**config.mk**
```make
export PLATFORM = ihp-sg13g2
export DESIGN_NAME = multicycle_sequencer
export DESIGN_NICKNAME = d
export VERILOG_FILES = /design/src/rtl/multicycle_sequencer.sv
export SDC_FILE = /design/constraint.sdc
export NUM_CORES = 1
export LEC_CHECK = 0
export BUFFER_PORTS_ARGS = -buffer_cell sg13g2_buf_2
export CAP_MARGIN = 20
export CORE_MARGIN = 30
export CORE_UTILIZATION = 30
export CTS_CLUSTER_DIAMETER = 100
export CTS_CLUSTER_SIZE = 6
export DETAILED_ROUTE_END_ITERATION = 8
export GPL_TIMING_DRIVEN = 0
export SYNTH_ARGS = -nofsm -noshare
export SYNTH_HDL_FRONTEND = slang
export SYNTH_SLANG_ARGS = --single-unit
export TNS_END_PERCENT = 100
```
**constraint.sdc**
```tcl
create_clock -name clk -period 1.22 [get_ports clk]
set_clock_uncertainty 0.2 [all_clocks]
set_input_delay 0.122 -clock clk [delete_from_list [all_inputs] [get_ports clk]]
set_output_delay 0.122 -clock clk [all_outputs]
set_load 0.01 [all_outputs]
```
**src/rtl/multicycle_sequencer.sv**
```systemverilog
// Multi-cycle control FSM for the 16-bit RISC core: walks each instruction through
// FETCH/DECODE/EXECUTE/MEM/WB, gates datapath strobes, counts retirements, traps on bus timeout.
module multicycle_sequencer #(
    parameter int unsigned MAX_WAIT = 15,
    parameter int unsigned WAIT_W   = 4,
    parameter int unsigned CNT_W    = 16
) (
    input  logic             clk,
    input  logic             rst,
    input  logic             run,
    input  logic [3:0]       opcode,
    input  logic             zero,
    input  logic             imem_ready,
    input  logic             dmem_ready,
    output logic             imem_req,
    output logic             ir_load,
    output logic             pc_write,
    output logic [1:0]       pc_src,
    output logic             dmem_req,
    output logic             dmem_we,
    output logic             reg_write_gate,
    output logic             retire,
    output logic [CNT_W-1:0] instret,
    output logic             bus_error,
    output logic [2:0]       state
);

    typedef enum logic [2:0] {
        StIdle    = 3'd0,
        StFetch   = 3'd1,
        StDecode  = 3'd2,
        StExecute = 3'd3,
        StMem     = 3'd4,
        StWb      = 3'd5,
        StError   = 3'd7
    } state_e;

    localparam logic [3:0] OpLw  = 4'hB;
    localparam logic [3:0] OpSw  = 4'hC;
    localparam logic [3:0] OpBeq = 4'hD;
    localparam logic [3:0] OpJmp = 4'hE;
    localparam logic [3:0] OpNop = 4'hF;

    localparam logic [1:0] PcPlus1  = 2'b00;
    localparam logic [1:0] PcBranch = 2'b01;
    localparam logic [1:0] PcJump   = 2'b10;

    localparam logic [WAIT_W-1:0] MaxWait = WAIT_W'(MAX_WAIT);

    if (MAX_WAIT < 1 || MAX_WAIT > (2 ** WAIT_W) - 1) begin : g_bad_max_wait
        $error("MAX_WAIT must lie in 1..2^WAIT_W-1");
    end

    state_e            state_q, state_d;
    logic [WAIT_W-1:0] wait_q, wait_d;
    logic [CNT_W-1:0]  instret_q, instret_d;
    logic              timeout;
    logic              is_sw;

    assign timeout = (wait_q == MaxWait);
    assign is_sw   = (opcode == OpSw);

    always_comb begin
        state_d        = state_q;
        wait_d         = '0;
        imem_req       = 1'b0;
        ir_load        = 1'b0;
        pc_write       = 1'b0;
        pc_src         = PcPlus1;
        dmem_req       = 1'b0;
        dmem_we        = 1'b0;
        reg_write_gate = 1'b0;
        retire         = 1'b0;

        unique case (state_q)
            StIdle: begin
                if (run) begin
                    state_d = StFetch;
                end
            end
            StFetch: begin
                if (imem_ready) begin
                    imem_req = 1'b1;
                    ir_load  = 1'b1;
                    pc_write = 1'b1;
                    state_d  = StDecode;
                end else if (timeout) begin
                    // Timeout edge is silent: the request is withdrawn as we trap.
                    state_d = StError;
                end else begin
                    imem_req = 1'b1;
                    wait_d   = wait_q + WAIT_W'(1);
                end
            end
            StDecode: begin
                state_d = StExecute;
            end
            StExecute: begin
                case (opcode)
                    OpLw, OpSw: state_d = StMem;
                    OpBeq: begin
                        pc_write = zero;
                        pc_src   = PcBranch;
                        retire   = 1'b1;
                    end
                    OpJmp: begin
                        pc_write = 1'b1;
                        pc_src   = PcJump;
                        retire   = 1'b1;
                    end
                    OpNop:   retire  = 1'b1;
                    default: state_d = StWb;
                endcase
            end
            StMem: begin
                if (dmem_ready) begin
                    dmem_req = 1'b1;
                    dmem_we  = is_sw;
                    if (is_sw) begin
                        retire = 1'b1;
                    end else begin
                        state_d = StWb;
                    end
                end else if (timeout) begin
                    state_d = StError;
                end else begin
                    dmem_req = 1'b1;
                    dmem_we  = is_sw;
                    wait_d   = wait_q + WAIT_W'(1);
                end
            end
            StWb: begin
                reg_write_gate = 1'b1;
                retire         = 1'b1;
            end
            StError: begin
                state_d = StError;
            end
            default: begin
                state_d = StIdle;
            end
        endcase

        if (retire) begin
            state_d = run ? StFetch : StIdle;
        end
        instret_d = retire ? instret_q + CNT_W'(1) : instret_q;
    end

    always_ff @(posedge clk) begin
        if (rst) begin
            state_q   <= StIdle;
            wait_q    <= '0;
            instret_q <= '0;
        end else begin
            state_q   <= state_d;
            wait_q    <= wait_d;
            instret_q <= instret_d;
        end
    end

    assign instret   = instret_q;
    assign bus_error = (state_q == StError);
    assign state     = state_q;

endmodule

```
==> flow_summary_export.csv, run 1 <==
group,metric,value,unit
outcome,status,"finished, violations left",
outcome,violations,"setup timing",
synthesis,synth_top_area_frac,0.426,
worst_setup_path,crit_chain,"nor2b_2 -> nand4_1 -> and3_1 -> buf_8 -> buf_16 -> buf_16 -> or3_1 -> a21oi_2",
cells_and_area,nets,290,
synthesis,syn_inst,172,
worst_setup_path,path_common_cell,"buf_16",
detailed_routing,vias_per_cell,5.46,
cells_and_area,area_growth,49.8,%
detailed_routing,drc,0,
die,start_util,0.311,
worst_setup_path,critPathKind,"reg -> reg",
die,ios,39,
worst_setup_path,path_depth,8,
sta,setup_violations,25,
cells_and_area,regArea,1150,um^2
synthesis,syn_avg_cell_area,15.4,um^2
synthesis,yosysSeqAreaShare,0.426,
power_and_ir_drop,power.switching,289,uW
die,fp.coreArea,8490,um^2
global_routing,grt_start_max_net_pins,9,
worst_setup_path,worstPathMaxFanout,8,
synthesis,synth_cell_types,31,
global_routing,antenna_found_initial,0,
clock_network,clk_latency,0.19,ns
sta,setup_ws,-0.149,ns
cells_and_area,final_area,3960,um^2
cells_and_area,antenna_cells,0,
cells_and_area,drive_gt1_frac,0.352,
synthesis,yosysWarnings,1,
power_and_ir_drop,sw_frac_of_total,0.180,
die,die_h,154,um
min_path,hold_depth,3,
worst_setup_path,worst-endpoint-arrival,1.24,ns
place,postPlaceCellArea,3260,um^2
sta,relSlewSlack,0.911,
synthesis,synth-seq-cells,23,
detailed_routing,wl,6.75,mm
run,max_cap_violations,0,
detailed_routing,vias,1535,
clock_network,cts_made_buffers,5,
sta,period_share,1.12,
global_routing,grt_overflow,0,
power_and_ir_drop,irDropWorstVdd,4.03,mV
clock_network,cts-root-buf,"buf_4",
sta,period_needed,1.37,ns
die,rows,24,
power_and_ir_drop,seqPwrFrac,0.652,
worst_setup_path,cp_slowest_cell,"dfrbpq_2",
cells_and_area,nFillCells,522,
synthesis,synth_top_area_cell,"dfrbpq_1",
clock_network,clkSinkCount,23,
worst_setup_path,crit_path_max_incr_delay,0.21,ns
place,dpl_worst_slack,-0.501,ns
worst_setup_path,reg2reg_depth,8,
detailed_routing,wire_per_inst,24.0,um
power_and_ir_drop,clkPwrFrac,0.216,
synthesis,netlist_top_cells_area,"dfrbpq_1 (43%), o21ai_1 (5.1%), or3_1 (4.8%), a21oi_1 (4.8%), nor2_1 (4.7%)",
worst_setup_path,cp.required,1.09,ns
clock_network,htreeDepth,2,
place,place_congestion,0.543,
sta,fmax,0.730,GHz
sta,rsz0062_at_grt,"true",
sta,tightest_slew,0.222,ns
cells_and_area,final_util,0.466,
clock_network,path_clk_slew,0.05,ns
worst_setup_path,end_kind,"flop",
detailed_routing,ant_nets,0,
power_and_ir_drop,internal-power,1320,uW
power_and_ir_drop,p_per_area,405,nW/um^2
sta,drv_slew,0,
synthesis,yosys-top-cells-count,"dfrbpq_1 (23), nor2_1 (17), o21ai_1 (15)",
place,portBuffers,38,
sta,drv_fanout,0,
detailed_routing,dr.pass1.iters,4,
synthesis,synth_area,2640,um^2
global_routing,grt.total_usage,0.0360,
detailed_routing,first_iter_violations,44,
die,taps,0,
worst_setup_path,crit_family,"simple AND/OR/NAND/NOR gates",
cells_and_area,multi_input_area,1410,um^2
global_routing,grt_pass1_wl,9.63,mm
die,fp.dieW,154,um
clock_network,cts_buffer_depth,2,
global_routing,grt_pass1_vias,1506,
synthesis,synthMostInstantiatedCell,"dfrbpq_1",
synthesis,yosys_most_used_dff,"dfrbpq_1",
sta,final-hold-violation-count,0,
min_path,hp-class,"in -> reg",
worst_setup_path,crit_path_start_kind,"flop",
clock_network,cts_tree,"built",
die,dieArea,23700,um^2
power_and_ir_drop,power_frac_comb,0.133,
power_and_ir_drop,leakagePower,0.306,uW
worst_setup_path,crit_buf_inv,3,
place,dp_hpwl,4.78,mm
-- final cells by class --
class	instances	area share
timing repair buffer	81	0.231
sequential	23	0.291
multi-input combinational	131	0.357
inverter	8	0.0142
clock buffer	7	0.0220
buffer	7	0.0408
clock inverter	1	0.00137
tie	23	0.0421
-- routing by layer --
layer / routed length (um) / global-route usage / up-vias / part of all wire
Metal1: - / - / 822 / -
Metal2: 3440 / 0.0818 / 684 / 0.51
Metal3: 3200 / 0.0639 / 29 / 0.47
Metal4: 109 / 0 / 0 / 0.016
Metal5: 0 / 0 / - / 0
-- metrics by stage --
step	setup TNS, ns	cells	total power, uW	hold slack, ns
2_1_floorplan	-0.551	194	1150	0.0192
6_report	-2.01	281	1610	0.00936
5_1_grt	-3.41	281	1660	0.00551
4_1_cts	-2.94	267	1590	-0.00485
3_3_place_gp	-1.99	232	1200	0.0896
3_5_place_dp	-7.15	240	1210	0.0928
-- registers in the layout, summed over array words and instances (netlist names) --
register / flops
state: 3
instret: 16
wait_q: 4
-- what timing repair did --
action                                 CTS  global route
resized for setup                       30            32
setup endpoints to repair               32            32
hold buffers                             1             1
endpoints found under the hold margin    2             1
setup buffers                           20            15
pin swaps                               15            27
-- path summary, 6_finish.rpt --
kind / endpoint / slack, ns / startpoint
worst max-delay path: instret[13] / -0.15 / state[2]
worst min-delay path: instret[5] / 0.009 / rst
worst max register to register: instret[13] / -0.15 / state[2]
worst min register to register: wait_q[0] / 0.08 / wait_q[0]
-- cells in the final DEF, fill, tap and decap left out, drive strengths merged --
master,n
buf,93
tiehi,23
dfrbpq,23
nor2,17
o21ai,15
a21oi,14
nand2,11
nand4,10
or3,10
inv,9
nor3,9
nor2b,8
and2,7
nand3,7
and3,6
mux2,5
xnor2,2
a22oi,2
xor2,2
dlygate4sd3,2
or2,1
a21o,1
nand3b,1
nand2b,1
a221oi,1
and4,1
-- worst min-delay path: stages --
cell	delay, ns
buf_2	0.10
nor2b_1	0.05
mux2_1	0.11
-- power groups by stage --
stage	registers (uW)	logic (uW)	clock network [uW]
floorplan	1060	95.5	0
global placement	1060	147	0
detailed placement	1060	154	0
CTS	1040	181	363
global route	1050	229	386
finish	1050	213	347
-- logic make-up after synthesis --
kind of cell / count (synthesis) / synth area share
AOI/OAI and AO/OA: 33 / 0.118
xor gates and xnor gates: 4 / 0.0220
buffers and inverters: 17 / 0.0741
DFF: 23 / 0.426
muxes: 5 / 0.0343
other: 1 / 0.00275
and+or+nand+nor: 89 / 0.323
(Power assumes the default switching activity.)
==> run 2: changes to the inputs <==
- ABC_CLOCK_PERIOD_IN_PS: default -> 1220
- RECOVER_POWER: default -> 100
==> run 2 against run 1 <==
  * The flow still finishes with violations (setup timing)
  * Routed wire length about the same
  * Combinational power about the same
  * Cell count unchanged
  * Register-to-register slack about the same
  * Critical endpoint unchanged
  * Highest routed layer unchanged
==> flow_summary_export.csv, run 2 (synthesized netlist as in run 1, its figures left out) <==
group,metric,value,unit
sta,relSlewSlack,0.912,
die,rows,24,
sta,rsz0062_at_grt,"true",
outcome,violations,"setup timing",
detailed_routing,dr.pass1.iters,4,
power_and_ir_drop,finalPower,1600,uW
clock_network,path_clk_slew,0.05,ns
power_and_ir_drop,internal-power,1320,uW
die,fp.coreArea,8490,um^2
detailed_routing,wl,6.75,mm
die,fp.dieW,154,um
cells_and_area,layout_commonest_cell,"buf_1",
cells_and_area,final_area,3950,um^2
worst_setup_path,crit_path_start_kind,"flop",
detailed_routing,drc,0,
sta,tightest_slew,0.222,ns
die,die_h,154,um
worst_setup_path,worst-endpoint-arrival,1.24,ns
detailed_routing,ant_nets,0,
clock_network,clkSinkCount,23,
power_and_ir_drop,power_frac_comb,0.132,
clock_network,cts_buffer_depth,2,
worst_setup_path,end_kind,"flop",
detailed_routing,vias,1525,
die,dieArea,23700,um^2
cells_and_area,largest_register_ffs,16,
min_path,hp-class,"in -> reg",
global_routing,antenna_found_initial,0,
clock_network,htreeDepth,2,
sta,fmax,0.731,GHz
cells_and_area,antenna_cells,0,
clock_network,cts-root-buf,"buf_4",
global_routing,grtUsagemetal2,0.0818,
worst_setup_path,reg2reg_depth,8,
clock_network,cts_made_buffers,5,
sta,drv_fanout,0,
sta,final-hold-violation-count,0,
die,start_util,0.311,
global_routing,grt.metal3_usage,0.0639,
power_and_ir_drop,power.switching,287,uW
detailed_routing,wire_per_inst,24.0,um
die,ios,39,
global_routing,grt_pass1_vias,1506,
place,postPlaceCellArea,3260,um^2
power_and_ir_drop,clkPwrFrac,0.215,
place,portBuffers,38,
clock_network,cts_tree,"built",
detailed_routing,first_iter_violations,46,
sta,period_share,1.12,
worst_setup_path,critPathKind,"reg -> reg",
global_routing,grt_overflow,0,
global_routing,grt.total_usage,0.0360,
place,dp_hpwl,4.78,mm
outcome,status,"finished, violations left",
power_and_ir_drop,leakagePower,0.307,uW
global_routing,grt_start_max_net_pins,9,
worst_setup_path,timing.rr.start,"state[2]",
power_and_ir_drop,p_per_area,406,nW/um^2
run,max_cap_violations,0,
global_routing,grt_pass1_wl,9.63,mm
sta,setup_violations,25,
sta,period_needed,1.37,ns
sta,drv_slew,0,
cells_and_area,area_growth,49.3,%
sta,fin_hold_ws,0.00964,ns
power_and_ir_drop,irDropWorstVdd,4.11,mV
worst_setup_path,rrSetupSlack,-0.15,ns
worst_setup_path,cp.required,1.09,ns
global_routing,grtUsagemetal4,0,
global_routing,grt-busiest-layer,"Metal2",
min_path,hold_start,"rst",
clock_network,clk_latency,0.19,ns
cells_and_area,nets,290,
worst_setup_path,reg2reg_to,"instret[13]",
power_and_ir_drop,sw_frac_of_total,0.179,
place,place_congestion,0.543,
sta,setup_ws,-0.148,ns
worst_setup_path,worstPathMaxFanout,8,
power_and_ir_drop,seqPwrFrac,0.652,
min_path,hold_depth,3,
cells_and_area,mostFrequentLayoutCells,"buf_1 (38), buf_2 (35), tiehi (23)",
detailed_routing,vias_per_cell,5.43,
cells_and_area,drive_gt1_frac,0.327,
min_path,min_to,"instret[5]",
cells_and_area,final_util,0.465,
die,taps,0,
==> run 2: cell count changes in the layout (fill, tap and decap cells not counted) <==
| cell | delta |
|---|---|
| buf_1 | +7 |
| buf_2 | -7 |
==> run 2: how the worst max path moves through the flow <==
stage / from / to / slack, ns / cells past startpoint
final: state[2] / instret[13] / -0.15 / 8
after global routing: instret[3] / instret[15] / -0.20 / 5
after CTS: state[2] / instret[8] / -0.18 / 9
after detailed placement: state[0] / instret[8] / -0.50 / 10
after global placement: instret[2] / instret[15] / -0.16 / 5
after floorplan: state[0] / instret[7] / -0.05 / 8
==> run 2: repair_timing <==
item,in CTS,in global routing
setup buffers,20,15
hold endpoints to repair,2,1
endpoints found under the setup margin,32,32
gates resized for setup,30,32
hold buffers,1,1
pin swaps,15,27
==> run 2: per-layer routing <==
metal / wire length (um) / share of wire
Metal3: 3210 / 0.48
Metal2: 3440 / 0.51
Metal5: 0 / 0
Metal4: 95 / 0.014
==> run 2: per-stage QoR <==
| stage | cells | worst slack, ns | TNS, ns |
|---|---|---|---|
| finish | 281 | -0.148 | -1.98 |
| floorplan | 194 | -0.0540 | -0.551 |
| CTS | 267 | -0.178 | -2.94 |
| global placement | 232 | -0.161 | -1.99 |
| detailed placement | 240 | -0.501 | -7.15 |
| global route | 281 | -0.201 | -3.41 |
==> run 2: critical path: stages, from the launching register on <==
cell and delay [ns]:
dfrbpq_2 0.21, nor2b_2 0.12, nand4_1 0.10, and3_1 0.14, buf_8 0.11, buf_16 0.08, buf_16 0.07, or3_1 0.16
a21oi_2 0.07
==> run 2: layout make-up <==
class	count	area, um^2
Buffer	7	161
Clock buffer	7	87.1
Clock inverter	1	5.44
Fill cell	523	4540
Inverter	8	56.2
Multi-Input combinational cell	131	1410
Sequential cell	23	1150
Tie cell	23	167
Timing Repair Buffer	81	904
==> run 2: power by group through the flow <==
| stage | sequential, uW | clock, uW | combinational, uW |
|---|---|---|---|
| CTS | 1040 | 363 | 181 |
| floorplan | 1060 | 0 | 95.5 |
| detailed placement | 1060 | 0 | 154 |
| global placement | 1060 | 0 | 147 |
| global route | 1050 | 386 | 229 |
| finish | 1050 | 345 | 212 |
==> run 3: changes to the inputs <==
- CORE_MARGIN: 30 -> default
- CTS_CLUSTER_SIZE: 6 -> 8
==> run 3 against run 2 <==
  * The run still ends with setup timing unresolved
  * Clock power down 4%
  * Count of clock-buffer cells in the layout down 1
  * Critical path type unchanged
  * Critical path depth up 1
  * Flip-flop and latch count unchanged
  * Routed wire length down 10%
  * Hold slack better by 0.022 ns
  * Cell count down 2.1%
  * Design area down 4.3%
  * Via count down 0.85%
  * Setup slack worse by 0.028 ns
==> flow_summary_export.csv, run 3 (synthesized netlist as in run 1, its figures left out) <==
group,metric,value,unit
global_routing,grt_overflow,0,
global_routing,grt_pass1_vias,1456,
worst_setup_path,worst-endpoint-arrival,1.27,ns
sta,relSlewSlack,0.925,
clock_network,cts_made_buffers,5,
die,dieArea,16600,um^2
global_routing,grtUsagemetal4,0,
global_routing,grt.total_usage,0.0487,
detailed_routing,wl_metal3,2.72,mm
detailed_routing,wl,6.05,mm
worst_setup_path,timing.rr.start,"state[2]",
power_and_ir_drop,finalPower,1590,uW
worst_setup_path,end_kind,"flop",
clock_network,path_clk_slew,0.05,ns
place,dp_hpwl,4.25,mm
sta,fin_hold_ws,0.0315,ns
run,max_cap_violations,0,
outcome,status,"finished, violations left",
cells_and_area,largest_register_ffs,16,
sta,drv_fanout,0,
clock_network,cts-root-buf,"buf_4",
die,ios,39,
place,portBuffers,38,
clock_network,htreeDepth,2,
sta,setup_ws,-0.176,ns
worst_setup_path,startpoint,"state[2]",
cells_and_area,drive_gt1_frac,0.287,
detailed_routing,vias_per_cell,5.50,
clock_network,cts_buffer_depth,2,
detailed_routing,vias,1512,
sta,period_share,1.14,
global_routing,grt.metal3_usage,0.0788,
worst_setup_path,cp.required,1.09,ns
cells_and_area,mostFrequentLayoutCells,"buf_2 (34), buf_1 (32), tiehi (23)",
place,place_inst,240,
cells_and_area,fin_cells,275,
sta,setup_violations,26,
worst_setup_path,crit_path_start_kind,"flop",
detailed_routing,wire_per_inst,22.0,um
power_and_ir_drop,p_per_area,421,nW/um^2
place,place_congestion,0.481,
clock_network,cts_tree,"built",
worst_setup_path,critPathKind,"reg -> reg",
sta,tightest_slew,0.189,ns
cells_and_area,nets,285,
detailed_routing,drc,0,
detailed_routing,first_iter_violations,103,
die,die_h,129,um
detailed_routing,wl_metal4,144,um
sta,rsz0062_at_grt,"true",
sta,period_needed,1.40,ns
cells_and_area,final_util,0.445,
worst_setup_path,rrSetupSlack,-0.18,ns
sta,drv_slew,0,
die,fp.coreArea,8490,um^2
global_routing,grtUsagemetal2,0.121,
power_and_ir_drop,leakagePower,0.311,uW
die,rows,24,
detailed_routing,dr.pass1.iters,4,
cells_and_area,antenna_cells,0,
worst_setup_path,reg2reg_to,"instret[11]",
die,taps,0,
die,start_util,0.311,
power_and_ir_drop,irDropWorstVdd,4.66,mV
detailed_routing,ant_nets,0,
cells_and_area,area_growth,42.9,%
sta,tns,-3.23,ns
cells_and_area,layout_commonest_cell,"buf_2",
global_routing,grt_start_max_net_pins,9,
global_routing,antenna_found_initial,0,
clock_network,clk_latency,0.19,ns
worst_setup_path,worstPathMaxFanout,8,
clock_network,clkSinkCount,23,
die,fp.dieW,129,um
detailed_routing,wl_metal2,3.18,mm
global_routing,grt-busiest-layer,"Metal2",
sta,fmax,0.716,GHz
global_routing,grt_pass1_wl,8.99,mm
outcome,violations,"setup timing",
worst_setup_path,crit_end,"instret[11]",
sta,final-hold-violation-count,0,
worst_setup_path,reg2reg_depth,9,
min_path,hp-class,"in -> reg",
run 3: area by class of cell:
type,instances,area (um^2)
fillers,543,4710
multi-input cells,131,1390
flip-flops and latches,23,1150
repair buffers,76,818
tie cells,23,167
plain buffers,7,114
clock buffers,6,79.8
inverters,8,56.2
clock inverters,1,5.44
run 3: repair_timing:
action,CTS,global route
pin swaps,17,20
hold buffers,7,0
gates resized for setup,25,19
setup buffers,16,7
gates cloned,0,0
endpoints found under the hold margin,6,0
setup endpoints to repair,32,32
run 3: how the worst min path moves through the flow:
stage	start	cells after the start	slack, ns	endpoint
floorplan	run	2	0.02	state[0]
global placement	run	3	0.09	state[0]
detailed placement	run	3	0.1	state[0]
CTS	rst	3	0.02	wait_q[1]
global route	dmem_ready	4	0.05	state[1]
finish	rst	3	0.03	wait_q[1]
run 3: per-stage QoR:
stage | area [um^2] | setup WS, ns
after CTS | 3660 | -0.192
after global routing | 3780 | -0.253
after global placement | 3200 | -0.162
after detailed placement | 3260 | -0.494
final | 3780 | -0.176
after floorplan | 2850 | -0.0540
run 3: power breakdown:
| group | internal, uW | total [uW] | switching, uW |
|---|---|---|---|
| registers | 1030 | 1040 | 9.43 |
| clock network | 163 | 330 | 167 |
| logic | 110 | 214 | 105 |
| total | 1310 | 1590 | 281 |
run 3: per-layer routing:
layer   vias to the layer above  part of all wire
Metal1                      805                 -
Metal2                      673              0.53
Metal3                       34              0.45
Metal4                        0             0.024
Metal5                        -                 0
run 3: critical path, cell delays in order, from the launching register on:
cell      delay (ns)
dfrbpq_2        0.20
buf_8           0.08
nor2b_2         0.11
nand4_1         0.10
and3_1          0.13
buf_8           0.10
buf_16          0.08
buf_16          0.07
or3_1           0.13
a21oi_2         0.07
